**src/rtl/fifo_pkg.sv**
```systemverilog
// Shared Gray/binary helpers for the async FIFO read and write pointer blocks.
`default_nettype none

package fifo_pkg;

  localparam int ADDRSIZE_DEFAULT = 8;

  // Width-generic by operating on 32 bits; callers size-cast the result.
  function automatic logic [31:0] bin2gray(input logic [31:0] b);
    return b ^ (b >> 1);
  endfunction

  function automatic logic [31:0] gray2bin(input logic [31:0] g);
    logic [31:0] b;
    b = '0;
    for (int i = 0; i < 32; i++) begin
      b[i] = ^(g >> i);
    end
    return b;
  endfunction

endpackage

`default_nettype wire

```
**src/rtl/fifo_sync_w2r.sv**
```systemverilog
// Multi-flop synchroniser carrying the Gray write pointer into the read clock domain.
`default_nettype none

module fifo_sync_w2r #(
  parameter int W           = 9,
  parameter int SYNC_STAGES = 2
) (
  input  logic         rclk,
  input  logic         rrst,
  input  logic [W-1:0] wptr_i,
  output logic [W-1:0] rq_wptr_o
);

  logic [W-1:0] sync_q [SYNC_STAGES];

  always_ff @(posedge rclk or posedge rrst) begin
    if (rrst) begin
      for (int i = 0; i < SYNC_STAGES; i++) begin
        sync_q[i] <= '0;
      end
    end else begin
      sync_q[0] <= wptr_i;
      for (int i = 1; i < SYNC_STAGES; i++) begin
        sync_q[i] <= sync_q[i-1];
      end
    end
  end

  assign rq_wptr_o = sync_q[SYNC_STAGES-1];

endmodule

`default_nettype wire

```
**src/rtl/fifo_rptr_empty.sv**
```systemverilog
// Async FIFO read-side control: read pointer, wptr synchroniser, empty/almost-empty/level flags.
`default_nettype none

module fifo_rptr_empty
  import fifo_pkg::*;
#(
  parameter int ADDRSIZE      = ADDRSIZE_DEFAULT,
  parameter int SYNC_STAGES   = 2,
  parameter int AEMPTY_THRESH = 4
) (
  input  logic                rclk,
  input  logic                rrst,
  input  logic                rinc,
  input  logic [ADDRSIZE:0]   wptr,
  output logic [ADDRSIZE-1:0] raddr,
  output logic [ADDRSIZE:0]   rptr,
  output logic                rempty,
  output logic                ralmost_empty,
  output logic [ADDRSIZE:0]   rlevel
);

  localparam int PW = ADDRSIZE + 1;
  localparam logic [PW-1:0] C_THRESH = PW'(AEMPTY_THRESH);

  logic [PW-1:0] rq_wptr;
  logic [PW-1:0] rbin_q, rbin_d;
  logic [PW-1:0] rptr_q, rptr_d;
  logic [PW-1:0] rlevel_q, rlevel_d;
  logic [PW-1:0] wbin;
  logic          rempty_q, rempty_d;
  logic          raempty_q, raempty_d;

  fifo_sync_w2r #(
    .W           (PW),
    .SYNC_STAGES (SYNC_STAGES)
  ) u_sync (
    .rclk      (rclk),
    .rrst      (rrst),
    .wptr_i    (wptr),
    .rq_wptr_o (rq_wptr)
  );

  always_comb begin
    rbin_d    = rbin_q + PW'(rinc & ~rempty_q);
    rptr_d    = PW'(bin2gray(32'(rbin_d)));
    wbin      = PW'(gray2bin(32'(rq_wptr)));
    // Level uses the stale synchronised wptr, so it can only understate.
    rlevel_d  = wbin - rbin_d;
    rempty_d  = (rptr_d == rq_wptr);
    raempty_d = (rlevel_d <= C_THRESH);
  end

  always_ff @(posedge rclk or posedge rrst) begin
    if (rrst) begin
      rbin_q    <= '0;
      rptr_q    <= '0;
      rlevel_q  <= '0;
      rempty_q  <= 1'b1;
      raempty_q <= 1'b1;
    end else begin
      rbin_q    <= rbin_d;
      rptr_q    <= rptr_d;
      rlevel_q  <= rlevel_d;
      rempty_q  <= rempty_d;
      raempty_q <= raempty_d;
    end
  end

  assign raddr         = rbin_q[ADDRSIZE-1:0];
  assign rptr          = rptr_q;
  assign rempty        = rempty_q;
  assign ralmost_empty = raempty_q;
  assign rlevel        = rlevel_q;

endmodule

`default_nettype wire

```
**config.mk**
```make
export PLATFORM = ihp-sg13g2
export DESIGN_NAME = fifo_rptr_empty
export DESIGN_NICKNAME = d
export VERILOG_FILES = /design/src/rtl/fifo_pkg.sv /design/src/rtl/fifo_sync_w2r.sv /design/src/rtl/fifo_rptr_empty.sv
export SDC_FILE = /design/constraint.sdc
export NUM_CORES = 1
export LEC_CHECK = 0
export ABC_CLOCK_PERIOD_IN_PS = 3400
export BUFFER_PORTS_ARGS = -buffer_cell sg13g2_buf_1
export CORE_UTILIZATION = 48
export DETAILED_ROUTE_END_ITERATION = 16
export GPL_TIMING_DRIVEN = 0
export PLACE_DENSITY = 0.7
export SYNTH_ARGS = -nofsm -noshare
export SYNTH_HDL_FRONTEND = slang
export SYNTH_SLANG_ARGS = --single-unit
```
**constraint.sdc**
```tcl
create_clock -name rclk -period 3.4 [get_ports rclk]
set_input_delay 0.51 -clock rclk [delete_from_list [all_inputs] [get_ports rclk]]
set_output_delay 0.51 -clock rclk [all_outputs]
set_load 0.005 [all_outputs]
```
# Word-level counts from Yosys, hierarchy flattened
# Index checks and enable logic that the tools add are counted.
# word_totals
ff_bits	47
inputBits	12
output_inout_bits	28
word_cells	23
# classes
addsub	2
order_cmp	1
n_eq_ne	1
bitwise_logic	3
reduce_logical	9
# ops
operator	count
parity 32 bit	9
adder 9 bit	1
bitwise AND 1 x 9 -> 9 bit	1
equality test 9 bit	1
<= comparator 9 x 3 -> 1 bit (second input constant)	1
inverter 1 -> 9 bit	1
subtractor 9 bit	1
XOR 9 x 8 -> 9 bit	1

# Longest topological paths before layout
# Gate-level depths: netlist of the first run.
# depth
depth_word	5
ltp_mapped	12
mapped_depth_nobuf	11

# By module
# Synthesis of the first run repeated with hierarchy kept, for this count alone.
# hier_totals
cells_unflattened	228
area_unflattened_um2	4187.4
# modules_own_cells
module	instances	cells_each	area_per_inst_um2	seq_area_each_um2
fifo_rptr_empty	1	200	3233.0	1371.7
fifo_sync_w2r	1	28	954.4	881.8

# Worst setup path before layout of the first run
# OpenSTA, ideal clock, no wires.
# synth_path
path_type	register to register
start	reg u_sync.sync_q, in the netlist u_sync.rq_wptr_o[8]
end	reg raempty_q (netlist: ralmost_empty)
setup_ps	138
arrival_time_ps	2234
t_required_ps	3262
slack_ps	1028
stages_incl_launch_ff	11
path_buffers	0
period_less_slack_ps	2372
cell_sequence	dfrbpq_1 xor2_1 xnor2_1 xor2_1 mux2_1 a22oi_1 nand4_1 o21ai_1 a221oi_1 a221oi_1 nand4_1
# synth_between
elab_chain_cells	3
word_cells_on_any_way	11
cone_classes	add/sub (1); order compare (1); reduce/logical (9)
# synth_rtl
item	line	text
start: declaration	fifo_sync_w2r.sv:14	logic [W-1:0] sync_q [SYNC_STAGES];
start signal: indexed assignment	fifo_sync_w2r.sv:24	sync_q[i] <= sync_q[i-1];
parity 32 bit	fifo_pkg.sv:17	b[i] = ^(g >> i);
subtractor 9 bit (*)	fifo_rptr_empty.sv:48	rlevel_d = wbin - rbin_d;
<= comparator 9 x 3 -> 1 bit (*)	fifo_rptr_empty.sv:50	raempty_d = (rlevel_d <= C_THRESH);
end signal: assignment	fifo_rptr_empty.sv:65	raempty_q <= raempty_d;
end: declaration	fifo_rptr_empty.sv:31	logic raempty_q, raempty_d;
# Mark *: on every way between the ends. The rest lies on a longest branch, timed or not.

# Final worst setup path of the first run
# layout_path
start	in rinc
end	reg raempty_q (netlist: ralmost_empty)
# layout_between
elab_chain_cells	4
# layout_rtl
item	line	text
start: declaration	fifo_rptr_empty.sv:13	input logic rinc,
bitwise AND 1 x 9 -> 9 bit	fifo_rptr_empty.sv:44	rbin_d = rbin_q + PW'(rinc & ~rempty_q);
adder 9 bit	fifo_rptr_empty.sv:44	
via rbin_d[4]	fifo_rptr_empty.sv:26	logic [PW-1:0] rbin_q, rbin_d;
subtractor 9 bit	fifo_rptr_empty.sv:48	
<= comparator 9 x 3 -> 1 bit	fifo_rptr_empty.sv:50	
# The timed path passes the listed nets, and every way through them passes these cells.

==> run_summary.xml, run 1 <==
<?xml version="1.0" encoding="UTF-8"?>
<metrics>
  <group name="synthesis">
    <metric name="seq_area_frac_synth" unit="%">45.3</metric>
    <metric name="postSynthRegisterBits" unit="">46</metric>
    <metric name="post_synth_inst_count" unit="">305</metric>
    <metric name="post_synth_num_cell_types" unit="">28</metric>
    <metric name="synth_area" unit="um^2">4980</metric>
    <metric name="ys.warnings.count" unit="">1</metric>
    <metric name="mappedNetlistNets" unit="">317</metric>
    <metric name="synthesis.area_per_instance" unit="um^2">16.3</metric>
  </group>
  <group name="timing">
    <metric name="timing.final.setup_violations" unit="">0</metric>
    <metric name="layout_worst_path_cycle_share" unit="%">86.1</metric>
    <metric name="timing.final.crit_period" unit="ps">2930</metric>
    <metric name="slew_at_the_pin_closest_to_its_max_slew_limit" unit="ps">390</metric>
    <metric name="final.setup_skew" unit="ps">3.94</metric>
    <metric name="slew_violations" unit="">0</metric>
    <metric name="final-hold-violation-count" unit="">0</metric>
    <metric name="number_of_max_fanout_violations_in_the_final_report" unit="">0</metric>
    <metric name="setup_repair_after_global_routing_missed_its_margin" unit="">no</metric>
    <metric name="timing.setup.tns" unit="ps">0</metric>
    <metric name="worst_slew_margin_rel" unit="%">84.4</metric>
    <metric name="top_achievable_clock_speed" unit="GHz">0.342</metric>
  </group>
  <group name="cells_and_area">
    <metric name="area.growth.synth_to_final" unit="%">12.8</metric>
    <metric name="insertedDiodeCount" unit="">0</metric>
    <metric name="final_util" unit="%">56.4</metric>
    <metric name="finalNetCount" unit="">396</metric>
    <metric name="share_of_cells_above_drive_strength_1" unit="%">4.43</metric>
  </group>
  <group name="power">
    <metric name="power.density" unit="nW/um^2">387</metric>
    <metric name="worst_vdd_ir" unit="uV">4470</metric>
    <metric name="p_leak" unit="uW">0.299</metric>
  </group>
  <group name="clock_tree">
    <metric name="clkSinkCount" unit="">46</metric>
    <metric name="htree_levels" unit="">3</metric>
    <metric name="clk_pin_slew" unit="ps">40</metric>
    <metric name="cts_made_buffers" unit="">9</metric>
    <metric name="worstSkewPairLatency" unit="ps">230</metric>
    <metric name="holdBufCountCts" unit="">0</metric>
    <metric name="clock_tree.root_cell" unit="">sg13g2_buf_4</metric>
    <metric name="tritoncts" unit="">done</metric>
    <metric name="ctsResizeCount" unit="">0</metric>
    <metric name="post_cts.repair.setup_buffers" unit="">0</metric>
    <metric name="clockBufferDepth" unit="">2</metric>
  </group>
  <group name="critical_path">
    <metric name="critPathCaptureType" unit="">register</metric>
    <metric name="largest_fanout_on_the_critical_path" unit="">8</metric>
    <metric name="worstPathRequired" unit="ps">3490</metric>
    <metric name="path_class" unit="">in -&gt; reg</metric>
    <metric name="setup.worst_path.start_class" unit="">input pin</metric>
    <metric name="worst-endpoint-arrival" unit="ps">3020</metric>
  </group>
  <group name="routing">
    <metric name="wl_per_cell" unit="um">22.7</metric>
    <metric name="drt_wl_total" unit="mm">8.73</metric>
    <metric name="number_of_detailed_route_iterations_in_the_first_pass" unit="">4</metric>
    <metric name="vias" unit="">2401</metric>
    <metric name="dr.first_iter.drc_count" unit="">105</metric>
    <metric name="drt_drc_violations_left" unit="">0</metric>
    <metric name="avgViaCountPerCell" unit="">6.25</metric>
    <metric name="route.antenna.remaining_nets" unit="">0</metric>
  </group>
  <group name="grt">
    <metric name="antenna_found_initial" unit="">0</metric>
    <metric name="global_route_wire_length_before_repair" unit="mm">14.7</metric>
    <metric name="pin_count_of_the_biggest_net_entering_global_routing" unit="">9</metric>
    <metric name="gr-usage-all-layers" unit="%">6.72</metric>
    <metric name="number_of_global_route_vias_before_repair" unit="">2440</metric>
    <metric name="final_global_route_overflow_total" unit="">0</metric>
  </group>
  <group name="run_status">
    <metric name="run_status" unit="">complete, no violations</metric>
  </group>
  <group name="hold_path">
    <metric name="hold_class" unit="">reg -&gt; reg</metric>
  </group>
  <group name="placed_design">
    <metric name="dpl.hpwl" unit="mm">6.85</metric>
    <metric name="globalplace.congestion" unit="">0.478</metric>
    <metric name="io_buffers" unit="">39</metric>
  </group>
  <group name="floorplan">
    <metric name="design.die.area" unit="um^2">18700</metric>
    <metric name="nWellTaps" unit="">0</metric>
    <metric name="core_area" unit="um^2">9950</metric>
    <metric name="die-width" unit="um">137</metric>
    <metric name="starting_utilization_of_the_core_area" unit="%">50.0</metric>
    <metric name="std_cell_rows" unit="">26</metric>
    <metric name="chipHeight" unit="um">137</metric>
    <metric name="io-pin-count" unit="">40</metric>
  </group>
  <group name="flow_run">
    <metric name="maxCapViolations" unit="">0</metric>
  </group>
</metrics>
-- final timing paths --
kind | endpoint | slack [ps] | startpoint | cells after the start
max | ralmost_empty | 470 | rinc | 16
min | u_sync.rq_wptr_o[8] | 190 | u_sync.sync_q[17] | 0
max reg2reg | ralmost_empty | 520 | u_sync.rq_wptr_o[8] | 13
min reg2reg | u_sync.rq_wptr_o[8] | 190 | u_sync.sync_q[17] | 0
max in group asynchronous | rbin_q[8] | 2190 | rrst | 5
min in group asynchronous | rptr[7] | 660 | rrst | 3
-- layer usage --
layer   vias up  track usage [%]  wire [um]
Metal1     1251                -          -
Metal2     1090             17.2       4420
Metal3       58             10.5       4040
Metal4        2           0.0246        255
Metal5        -                0         13
-- cells by family after synthesis --
group | share of synthesized area (%)
flops | 45.3
xor+xnor | 14.9
simple gates | 21.2
mux | 2.22
buf+inv | 5.29
compound gates | 11.1
-- critical path, stage by stage --
cell	delay (ps)
sg13g2_buf_1	90
sg13g2_and4_1	180
sg13g2_buf_4	90
sg13g2_buf_1	150
sg13g2_and2_1	140
sg13g2_xnor2_1	120
sg13g2_buf_1	170
sg13g2_inv_1	90
sg13g2_buf_1	180
sg13g2_nor2_1	140
sg13g2_nand4_1	80
sg13g2_nand4_1	360
sg13g2_o21ai_1	240
sg13g2_a221oi_1	140
sg13g2_a221oi_1	220
sg13g2_nand4_1	110
-- Yosys cell counts --
cell type | instances | area, um^2
sg13g2_nor2b_1 | 5 | 45.4
sg13g2_and2_1 | 5 | 45.4
sg13g2_o21ai_1 | 19 | 172
sg13g2_nand2_1 | 27 | 196
sg13g2_nor2_1 | 25 | 181
sg13g2_xnor2_1 | 39 | 566
sg13g2_a21o_1 | 4 | 50.8
sg13g2_xor2_1 | 12 | 174
sg13g2_buf_1 | 5 | 36.3
sg13g2_and4_1 | 1 | 14.5
sg13g2_inv_1 | 18 | 98.0
sg13g2_nand3b_1 | 4 | 50.8
sg13g2_buf_4 | 4 | 58.1
sg13g2_mux2_1 | 5 | 90.7
sg13g2_nor4_1 | 4 | 43.5
sg13g2_nand4_1 | 16 | 174
sg13g2_and3_1 | 5 | 63.5
sg13g2_nand2b_1 | 4 | 36.3
sg13g2_dfrbpq_1 | 46 | 2250
sg13g2_or2_1 | 2 | 18.1
sg13g2_buf_8 | 3 | 70.8
sg13g2_a221oi_1 | 6 | 87.1
sg13g2_a21oi_1 | 16 | 145
sg13g2_a22oi_1 | 9 | 97.6
sg13g2_nor3_1 | 11 | 99.8
sg13g2_nand3_1 | 8 | 72.6
sg13g2_or4_1 | 1 | 14.5
sg13g2_mux2_2 | 1 | 20.0
-- placed cells by master (no fill, tap or decap), types with 12 or more instances in the layout --
cell / synthesis / routed
sg13g2_buf_1: 5 / 73
sg13g2_nor2_1: 25 / 25
sg13g2_buf_4: 4 / 13
sg13g2_o21ai_1: 19 / 19
sg13g2_inv_1: 18 / 20
sg13g2_xnor2_1: 39 / 39
sg13g2_a21oi_1: 16 / 16
sg13g2_nand4_1: 16 / 16
sg13g2_nand2_1: 27 / 27
sg13g2_dfrbpq_1: 46 / 46
sg13g2_xor2_1: 12 / 12
-- per-stage QoR --
| step | total power, uW | worst slack [ps] | cells | instance area [um^2] | hold slack (ps) |
|---|---|---|---|---|---|
| 6_report | 2170 | 472 | 384 | 5610 | 194 |
| 4_1_cts | 2170 | 497 | 384 | 5610 | 196 |
| 2_1_floorplan | 1680 | 1030 | 305 | 4980 | 184 |
| 3_5_place_dp | 1960 | 267 | 373 | 5470 | 184 |
| 5_1_grt | 2330 | 248 | 384 | 5610 | 194 |
| 3_3_place_gp | 1910 | 438 | 344 | 5260 | 184 |
-- state kept, by name (all words and copies together) (netlist names) --
register	flops
rptr	8
rempty	1
u_sync.rq_wptr_o	9
rlevel	9
ralmost_empty	1
u_sync.sync_q	9
rbin_q	9
-- where the power goes --
part,internal [uW],switching [uW]
registers,934,44.6
logic,417,565
clock network,98.9,110
-- layout make-up --
type | count | area (um^2)
Clock buffer | 9 | 131
Fill cell | 550 | 4340
Inverter | 18 | 98.0
Buffer | 12 | 165
Sequential cell | 46 | 2250
Multi-Input combinational cell | 229 | 2460
Clock inverter | 2 | 10.9
Timing Repair Buffer | 68 | 494
No activity file was read; power rests on OpenSTA's default activity.
==> run 2, diff against run 1 <==
--- a/config.mk
+++ b/config.mk
@@ -7,10 +7,10 @@
 export LEC_CHECK = 0
 export ABC_CLOCK_PERIOD_IN_PS = 3400
 export BUFFER_PORTS_ARGS = -buffer_cell sg13g2_buf_1
-export CORE_UTILIZATION = 48
+export CORE_UTILIZATION = 30
 export DETAILED_ROUTE_END_ITERATION = 16
 export GPL_TIMING_DRIVEN = 0
-export PLACE_DENSITY = 0.7
+export PLACE_DENSITY = 0.48
 export SYNTH_ARGS = -nofsm -noshare
 export SYNTH_HDL_FRONTEND = slang
 export SYNTH_SLANG_ARGS = --single-unit
==> run_summary.xml, run 2 (synthesis results as in run 1) <==
<?xml version="1.0" encoding="UTF-8"?>
<metrics>
  <group name="grt">
    <metric name="antenna_found_initial" unit="">0</metric>
    <metric name="pin_count_of_the_biggest_net_entering_global_routing" unit="">9</metric>
    <metric name="final_global_route_overflow_total" unit="">0</metric>
    <metric name="number_of_global_route_vias_before_repair" unit="">2461</metric>
    <metric name="gr-usage-all-layers" unit="%">5.28</metric>
    <metric name="global_route_wire_length_before_repair" unit="mm">16.0</metric>
  </group>
  <group name="floorplan">
    <metric name="core_area" unit="um^2">16000</metric>
    <metric name="chipHeight" unit="um">164</metric>
    <metric name="nWellTaps" unit="">0</metric>
    <metric name="starting_utilization_of_the_core_area" unit="%">31.1</metric>
    <metric name="std_cell_rows" unit="">33</metric>
    <metric name="io-pin-count" unit="">40</metric>
    <metric name="die-width" unit="um">164</metric>
    <metric name="design.die.area" unit="um^2">26800</metric>
  </group>
  <group name="clock_tree">
    <metric name="ctsResizeCount" unit="">0</metric>
    <metric name="clockBufferDepth" unit="">2</metric>
    <metric name="holdBufCountCts" unit="">0</metric>
    <metric name="htree_levels" unit="">3</metric>
    <metric name="clkSinkCount" unit="">46</metric>
    <metric name="worstSkewPairLatency" unit="ps">240</metric>
    <metric name="clk_pin_slew" unit="ps">40</metric>
    <metric name="tritoncts" unit="">done</metric>
    <metric name="cts_made_buffers" unit="">9</metric>
    <metric name="post_cts.repair.setup_buffers" unit="">0</metric>
    <metric name="clock_tree.root_cell" unit="">sg13g2_buf_4</metric>
  </group>
  <group name="critical_path">
    <metric name="critical_path.n_buffers_inverters" unit="">6</metric>
    <metric name="top_cell_by_count_worst_path" unit="">sg13g2_buf_1</metric>
    <metric name="cell_family_contributing_the_most_delay_on_the_critical_path" unit="">simple AND/OR/NAND/NOR gates</metric>
    <metric name="worst-endpoint-arrival" unit="ps">3050</metric>
    <metric name="reg2reg_depth" unit="">15</metric>
    <metric name="critPathCaptureType" unit="">register</metric>
    <metric name="critical_path.reg2reg.endpoint" unit="">ralmost_empty</metric>
    <metric name="rrSetupSlack" unit="ps">530</metric>
    <metric name="crit_end" unit="">ralmost_empty</metric>
    <metric name="cp_num_cells" unit="">16</metric>
    <metric name="regToRegStartpoint" unit="">u_sync.rq_wptr_o[6]</metric>
    <metric name="timing.critical_path.slowest_stage_cell" unit="">sg13g2_nand4_1</metric>
    <metric name="setup.worst_path.start_class" unit="">input pin</metric>
    <metric name="worstPathRequired" unit="ps">3500</metric>
    <metric name="largest_fanout_on_the_critical_path" unit="">8</metric>
    <metric name="path_class" unit="">in -&gt; reg</metric>
    <metric name="crit_path_cell_trace" unit="">buf_1, and4_1, buf_4, buf_1, and2_1, xnor2_1, buf_1, inv_1, buf_1, nor2_1, nand4_1, nand4_1, o21ai_1, a221oi_1, a221oi_1, nand4_1</metric>
    <metric name="cp_slowest_stage_delay" unit="ps">360</metric>
    <metric name="setup.worst_path.start" unit="">rinc</metric>
  </group>
  <group name="power">
    <metric name="power.density" unit="nW/um^2">388</metric>
    <metric name="p_leak" unit="uW">0.660</metric>
    <metric name="worst_vdd_ir" unit="uV">3750</metric>
  </group>
  <group name="routing">
    <metric name="wl_per_cell" unit="um">24.9</metric>
    <metric name="dr.first_iter.drc_count" unit="">133</metric>
    <metric name="drt_wl_total" unit="mm">9.56</metric>
    <metric name="drt_drc_violations_left" unit="">0</metric>
    <metric name="avgViaCountPerCell" unit="">6.16</metric>
    <metric name="route.antenna.remaining_nets" unit="">0</metric>
    <metric name="number_of_detailed_route_iterations_in_the_first_pass" unit="">4</metric>
    <metric name="vias" unit="">2367</metric>
  </group>
  <group name="timing">
    <metric name="slew_at_the_pin_closest_to_its_max_slew_limit" unit="ps">398</metric>
    <metric name="timing.setup.tns" unit="ps">0</metric>
    <metric name="top_achievable_clock_speed" unit="GHz">0.339</metric>
    <metric name="worst_slew_margin_rel" unit="%">84.1</metric>
    <metric name="number_of_max_fanout_violations_in_the_final_report" unit="">0</metric>
    <metric name="slew_violations" unit="">0</metric>
    <metric name="setup_repair_after_global_routing_missed_its_margin" unit="">no</metric>
    <metric name="layout_worst_path_cycle_share" unit="%">86.9</metric>
    <metric name="timing.final.crit_period" unit="ps">2950</metric>
    <metric name="final-hold-violation-count" unit="">0</metric>
    <metric name="finalHoldWorstSlack" unit="ps">196</metric>
    <metric name="final.setup_skew" unit="ps">8.47</metric>
    <metric name="timing.final.setup_violations" unit="">0</metric>
  </group>
  <group name="hold_path">
    <metric name="hold_class" unit="">reg -&gt; reg</metric>
  </group>
  <group name="placed_design">
    <metric name="io_buffers" unit="">39</metric>
    <metric name="placed_cells" unit="">373</metric>
    <metric name="dpl_cell_area" unit="um^2">5470</metric>
    <metric name="dpl.hpwl" unit="mm">7.49</metric>
    <metric name="globalplace.congestion" unit="">0.463</metric>
  </group>
  <group name="cells_and_area">
    <metric name="share_of_cells_above_drive_strength_1" unit="%">4.43</metric>
    <metric name="layout_commonest_cell" unit="">sg13g2_buf_1</metric>
    <metric name="finish.cell_count_without_fillers" unit="">384</metric>
    <metric name="area.growth.synth_to_final" unit="%">12.8</metric>
    <metric name="commonest_non_fill_non_tap_cells_in_the_layout" unit="">73 x sg13g2_buf_1, 46 x sg13g2_dfrbpq_1, 39 x sg13g2_xnor2_1</metric>
    <metric name="layout.cell_area.non_filler" unit="um^2">5610</metric>
    <metric name="finalNetCount" unit="">396</metric>
    <metric name="insertedDiodeCount" unit="">0</metric>
    <metric name="final_util" unit="%">35.1</metric>
  </group>
  <group name="flow_run">
    <metric name="maxCapViolations" unit="">0</metric>
  </group>
  <group name="run_status">
    <metric name="run_status" unit="">complete, no violations</metric>
  </group>
</metrics>
==> run 2: worst min-delay path by stage <==
stage	from	to	slack, ps	cells after the start
after global placement	u_sync.sync_q[17]	u_sync.rq_wptr_o[8]	180	0
after CTS	u_sync.sync_q[9]	u_sync.rq_wptr_o[0]	200	0
after floorplan	u_sync.sync_q[9]	u_sync.rq_wptr_o[0]	180	0
final	u_sync.sync_q[9]	u_sync.rq_wptr_o[0]	200	0
after detailed placement	u_sync.sync_q[11]	u_sync.rq_wptr_o[2]	180	0
after global routing	u_sync.sync_q[10]	u_sync.rq_wptr_o[1]	200	0
==> run 2: per-layer routing <==
layer   part of all wire [%]  track usage [%]  routed length (um)
Metal3                    46             8.48                4450
Metal4                   3.8                0                 366
Metal5                     0                0                   0
Metal2                    50             13.1                4750
==> run 2: worst reg2reg max path: cells and delay by family (launching register included) <==
family	cells	stage delay, ps
compound gates	4	800
buf+inv	5	700
xor+xnor	3	520
simple gates	3	540
flops	1	180
==> run 2: layout make-up <==
cell class / instances / area, um^2
Buffer: 12 / 165
Inverter: 18 / 98.0
Clock inverter: 2 / 10.9
Timing Repair Buffer: 68 / 494
Multi-Input combinational cell: 229 / 2460
Fill cell: 1096 / 10400
Clock buffer: 9 / 131
Sequential cell: 46 / 2250
==> run 2: metrics by stage <==
step	total power [uW]	worst slack, ps
after global placement	1940	349
after detailed placement	1970	222
after CTS	2200	472
after global routing	2340	254
after floorplan	1680	1030
final	2180	446
==> run 2: report_power, final <==
part           total (uW)  switching (uW)  internal [uW]
combinational         979             561            417
clock                 217             117           99.0
sequential            980            46.6            934
==> run 3, diff against run 2 <==
--- a/config.mk
+++ b/config.mk
@@ -5,12 +5,13 @@
 export SDC_FILE = /design/constraint.sdc
 export NUM_CORES = 1
 export LEC_CHECK = 0
+export ABC_AREA = 1
 export ABC_CLOCK_PERIOD_IN_PS = 3400
 export BUFFER_PORTS_ARGS = -buffer_cell sg13g2_buf_1
-export CORE_UTILIZATION = 30
+export CORE_UTILIZATION = 55
 export DETAILED_ROUTE_END_ITERATION = 16
 export GPL_TIMING_DRIVEN = 0
-export PLACE_DENSITY = 0.48
+export PLACE_DENSITY = 0.82
 export SYNTH_ARGS = -nofsm -noshare
 export SYNTH_HDL_FRONTEND = slang
 export SYNTH_SLANG_ARGS = --single-unit
==> run_summary.xml, run 3 <==
<?xml version="1.0" encoding="UTF-8"?>
<metrics>
  <group name="power">
    <metric name="power.density" unit="nW/um^2">417</metric>
    <metric name="worst_vdd_ir" unit="uV">10800</metric>
    <metric name="p_leak" unit="uW">0.164</metric>
    <metric name="design_power_total" unit="uW">1750</metric>
  </group>
  <group name="clock_tree">
    <metric name="clockBufferDepth" unit="">2</metric>
    <metric name="holdBufCountCts" unit="">0</metric>
    <metric name="worstSkewPairLatency" unit="ps">230</metric>
    <metric name="clock_tree.root_cell" unit="">sg13g2_buf_4</metric>
    <metric name="htree_levels" unit="">3</metric>
    <metric name="cts_made_buffers" unit="">9</metric>
    <metric name="clkSinkCount" unit="">46</metric>
    <metric name="post_cts.repair.setup_buffers" unit="">0</metric>
    <metric name="ctsResizeCount" unit="">0</metric>
    <metric name="clk_pin_slew" unit="ps">40</metric>
    <metric name="tritoncts" unit="">done</metric>
  </group>
  <group name="placed_design">
    <metric name="io_buffers" unit="">39</metric>
    <metric name="placed_cells" unit="">247</metric>
    <metric name="globalplace.congestion" unit="">0.471</metric>
    <metric name="dpl.hpwl" unit="mm">4.20</metric>
  </group>
  <group name="grt">
    <metric name="final_global_route_overflow_total" unit="">0</metric>
    <metric name="number_of_global_route_vias_before_repair" unit="">1466</metric>
    <metric name="gr-usage-all-layers" unit="%">5.87</metric>
    <metric name="antenna_found_initial" unit="">0</metric>
    <metric name="pin_count_of_the_biggest_net_entering_global_routing" unit="">9</metric>
    <metric name="global_route_wire_length_before_repair" unit="mm">8.67</metric>
  </group>
  <group name="synthesis">
    <metric name="synth_area_leader_cell" unit="">sg13g2_dfrbpq_1</metric>
    <metric name="main_combinational_cell_family_by_area_after_synthesis" unit="">simple AND/OR/NAND/NOR gates</metric>
    <metric name="post_synth_num_cell_types" unit="">20</metric>
    <metric name="synth-compound-area-share" unit="%">2.39</metric>
    <metric name="synth_top_area_share" unit="%">60.6</metric>
    <metric name="synth.top_cells.by_area" unit="">sg13g2_dfrbpq_1 61%, sg13g2_xnor2_1 11%, sg13g2_nand2_1 5.1%</metric>
    <metric name="seq_area_frac_synth" unit="%">60.6</metric>
    <metric name="synth_area" unit="um^2">3720</metric>
    <metric name="synthXorXnorAreaFrac" unit="%">15.6</metric>
    <metric name="mappedNetlistNets" unit="">212</metric>
    <metric name="postSynthRegisterBits" unit="">46</metric>
    <metric name="yosysMostFrequentCell" unit="">sg13g2_dfrbpq_1</metric>
    <metric name="yosys-top-cells-count" unit="">46 x sg13g2_dfrbpq_1, 27 x sg13g2_inv_1, 27 x sg13g2_xnor2_1, 26 x sg13g2_nand2_1, 19 x sg13g2_nor2_1</metric>
    <metric name="synthFlopType" unit="">sg13g2_dfrbpq_1</metric>
    <metric name="synth-simple-area-share" unit="%">17.5</metric>
    <metric name="ys.warnings.count" unit="">1</metric>
    <metric name="post_synth_inst_count" unit="">200</metric>
    <metric name="synthesis.area_per_instance" unit="um^2">18.6</metric>
    <metric name="post_synth_mux_area_share" unit="%">0</metric>
  </group>
  <group name="timing">
    <metric name="slew_violations" unit="">0</metric>
    <metric name="number_of_max_fanout_violations_in_the_final_report" unit="">0</metric>
    <metric name="top_achievable_clock_speed" unit="GHz">0.480</metric>
    <metric name="layout_worst_path_cycle_share" unit="%">61.2</metric>
    <metric name="timing.final.setup_violations" unit="">0</metric>
    <metric name="finalHoldWorstSlack" unit="ps">195</metric>
    <metric name="setup_repair_after_global_routing_missed_its_margin" unit="">no</metric>
    <metric name="worst_slew_margin_rel" unit="%">91.0</metric>
    <metric name="final.setup_skew" unit="ps">4.46</metric>
    <metric name="slew_at_the_pin_closest_to_its_max_slew_limit" unit="ps">226</metric>
    <metric name="timing.final.crit_period" unit="ps">2080</metric>
    <metric name="final-hold-violation-count" unit="">0</metric>
    <metric name="timing.setup.tns" unit="ps">0</metric>
  </group>
  <group name="flow_run">
    <metric name="maxCapViolations" unit="">0</metric>
  </group>
  <group name="routing">
    <metric name="route.metal4.wl" unit="um">79</metric>
    <metric name="drt_drc_violations_left" unit="">0</metric>
    <metric name="avgViaCountPerCell" unit="">5.24</metric>
    <metric name="dr.first_iter.drc_count" unit="">62</metric>
    <metric name="drt_wl_total" unit="mm">5.23</metric>
    <metric name="routedLengthmetal2" unit="mm">2.87</metric>
    <metric name="vias" unit="">1353</metric>
    <metric name="route.antenna.remaining_nets" unit="">0</metric>
    <metric name="wl_per_cell" unit="um">20.3</metric>
    <metric name="metal3_length" unit="mm">2.29</metric>
    <metric name="number_of_detailed_route_iterations_in_the_first_pass" unit="">4</metric>
  </group>
  <group name="cells_and_area">
    <metric name="fillerInstances" unit="">319</metric>
    <metric name="area.growth.synth_to_final" unit="%">13.0</metric>
    <metric name="share_of_cells_above_drive_strength_1" unit="%">7.36</metric>
    <metric name="finalNetCount" unit="">270</metric>
    <metric name="commonest_non_fill_non_tap_cells_in_the_layout" unit="">47 x sg13g2_buf_1, 46 x sg13g2_dfrbpq_1, 29 x sg13g2_inv_1</metric>
    <metric name="layout_commonest_cell" unit="">sg13g2_buf_1</metric>
    <metric name="insertedDiodeCount" unit="">0</metric>
    <metric name="finish.cell_count_without_fillers" unit="">258</metric>
  </group>
  <group name="hold_path">
    <metric name="hold-path-endpoint" unit="">u_sync.rq_wptr_o[4]</metric>
    <metric name="hold_class" unit="">reg -&gt; reg</metric>
    <metric name="min_path_cells" unit="">0</metric>
    <metric name="worst_hold_startpoint" unit="">u_sync.sync_q[13]</metric>
  </group>
  <group name="critical_path">
    <metric name="worstPathRequired" unit="ps">3500</metric>
    <metric name="critPathCaptureType" unit="">register</metric>
    <metric name="reg2reg_depth" unit="">18</metric>
    <metric name="regToRegStartpoint" unit="">u_sync.rq_wptr_o[7]</metric>
    <metric name="largest_fanout_on_the_critical_path" unit="">4</metric>
    <metric name="path_class" unit="">in -&gt; reg</metric>
    <metric name="rrSetupSlack" unit="ps">1380</metric>
    <metric name="worst-endpoint-arrival" unit="ps">2180</metric>
    <metric name="setup.worst_path.start_class" unit="">input pin</metric>
    <metric name="critical_path.reg2reg.endpoint" unit="">ralmost_empty</metric>
  </group>
  <group name="floorplan">
    <metric name="starting_utilization_of_the_core_area" unit="%">57.5</metric>
    <metric name="io-pin-count" unit="">40</metric>
    <metric name="die-width" unit="um">117</metric>
    <metric name="chipHeight" unit="um">117</metric>
    <metric name="core_area" unit="um^2">6480</metric>
    <metric name="nWellTaps" unit="">0</metric>
    <metric name="design.die.area" unit="um^2">13700</metric>
    <metric name="std_cell_rows" unit="">21</metric>
  </group>
  <group name="run_status">
    <metric name="run_status" unit="">complete, no violations</metric>
  </group>
</metrics>
## run 3: kinds of logic (layout without fill, tap and decap cells)
group           count (synthesis)  in the layout
compound gates                  9              9
xor+xnor                       40             40
buf+inv                        27             85
flops                          46             46
simple gates                   78             78
## run 3: area by class of cell
type	count	area [um^2]	area share (%)
Multi-Input combinational cell	127	1320	31.4
Clock inverter	2	10.9	0.259
Inverter	27	147	3.50
Clock buffer	9	131	3.11
Timing Repair Buffer	47	341	8.11
Sequential cell	46	2250	53.6
## run 3: per-stage QoR
step | util (%) | worst slack [ps] | area [um^2]
4_1_cts | 64.9 | 1330 | 4200
5_1_grt | 64.9 | 1060 | 4200
6_report | 64.9 | 1320 | 4200
2_1_floorplan | - | 1410 | 3720
3_5_place_dp | 62.7 | 1080 | 4060
3_3_place_gp | 61.8 | 1160 | 4000
## run 3: power by group
group | internal [uW] | switching (uW)
registers | 952 | 40.5
logic | 246 | 307
clock network | 98.8 | 108
## run 3: worst max-delay path by stage
| stage | from | end | depth (start not counted) |
|---|---|---|---|
| global route | rinc | ralmost_empty | 20 |
| CTS | rinc | ralmost_empty | 20 |
| finish | rinc | rempty | 21 |
| detailed placement | rinc | ralmost_empty | 22 |
| floorplan | rinc | ralmost_empty | 21 |
| global placement | rinc | rempty | 21 |
## run 3: layer usage
layer / global-route usage, % / vias up / part of all wire [%]
Metal2: 15.2 / 581 / 55
Metal4: 0 / 0 / 1.5
Metal1: - / 764 / -
Metal3: 9.02 / 8 / 44
Metal5: 0 / - / 0
## run 3: critical path, cell delays in order
cell and delay [ps]:
sg13g2_buf_1 50, sg13g2_nand2_1 100, sg13g2_nor2_2 90, sg13g2_inv_1 50
sg13g2_nor2_2 60, sg13g2_inv_1 40, sg13g2_nor2_1 80, sg13g2_inv_1 80
sg13g2_nor2_2 60, sg13g2_inv_1 40, sg13g2_nor2_1 100, sg13g2_inv_1 60
sg13g2_nor2_2 80, sg13g2_inv_1 40, sg13g2_nor2_1 130, sg13g2_nor2_1 110
sg13g2_xnor2_1 130, sg13g2_inv_1 50, sg13g2_nor2_1 40, sg13g2_nor4_1 180
sg13g2_nand3_1 100
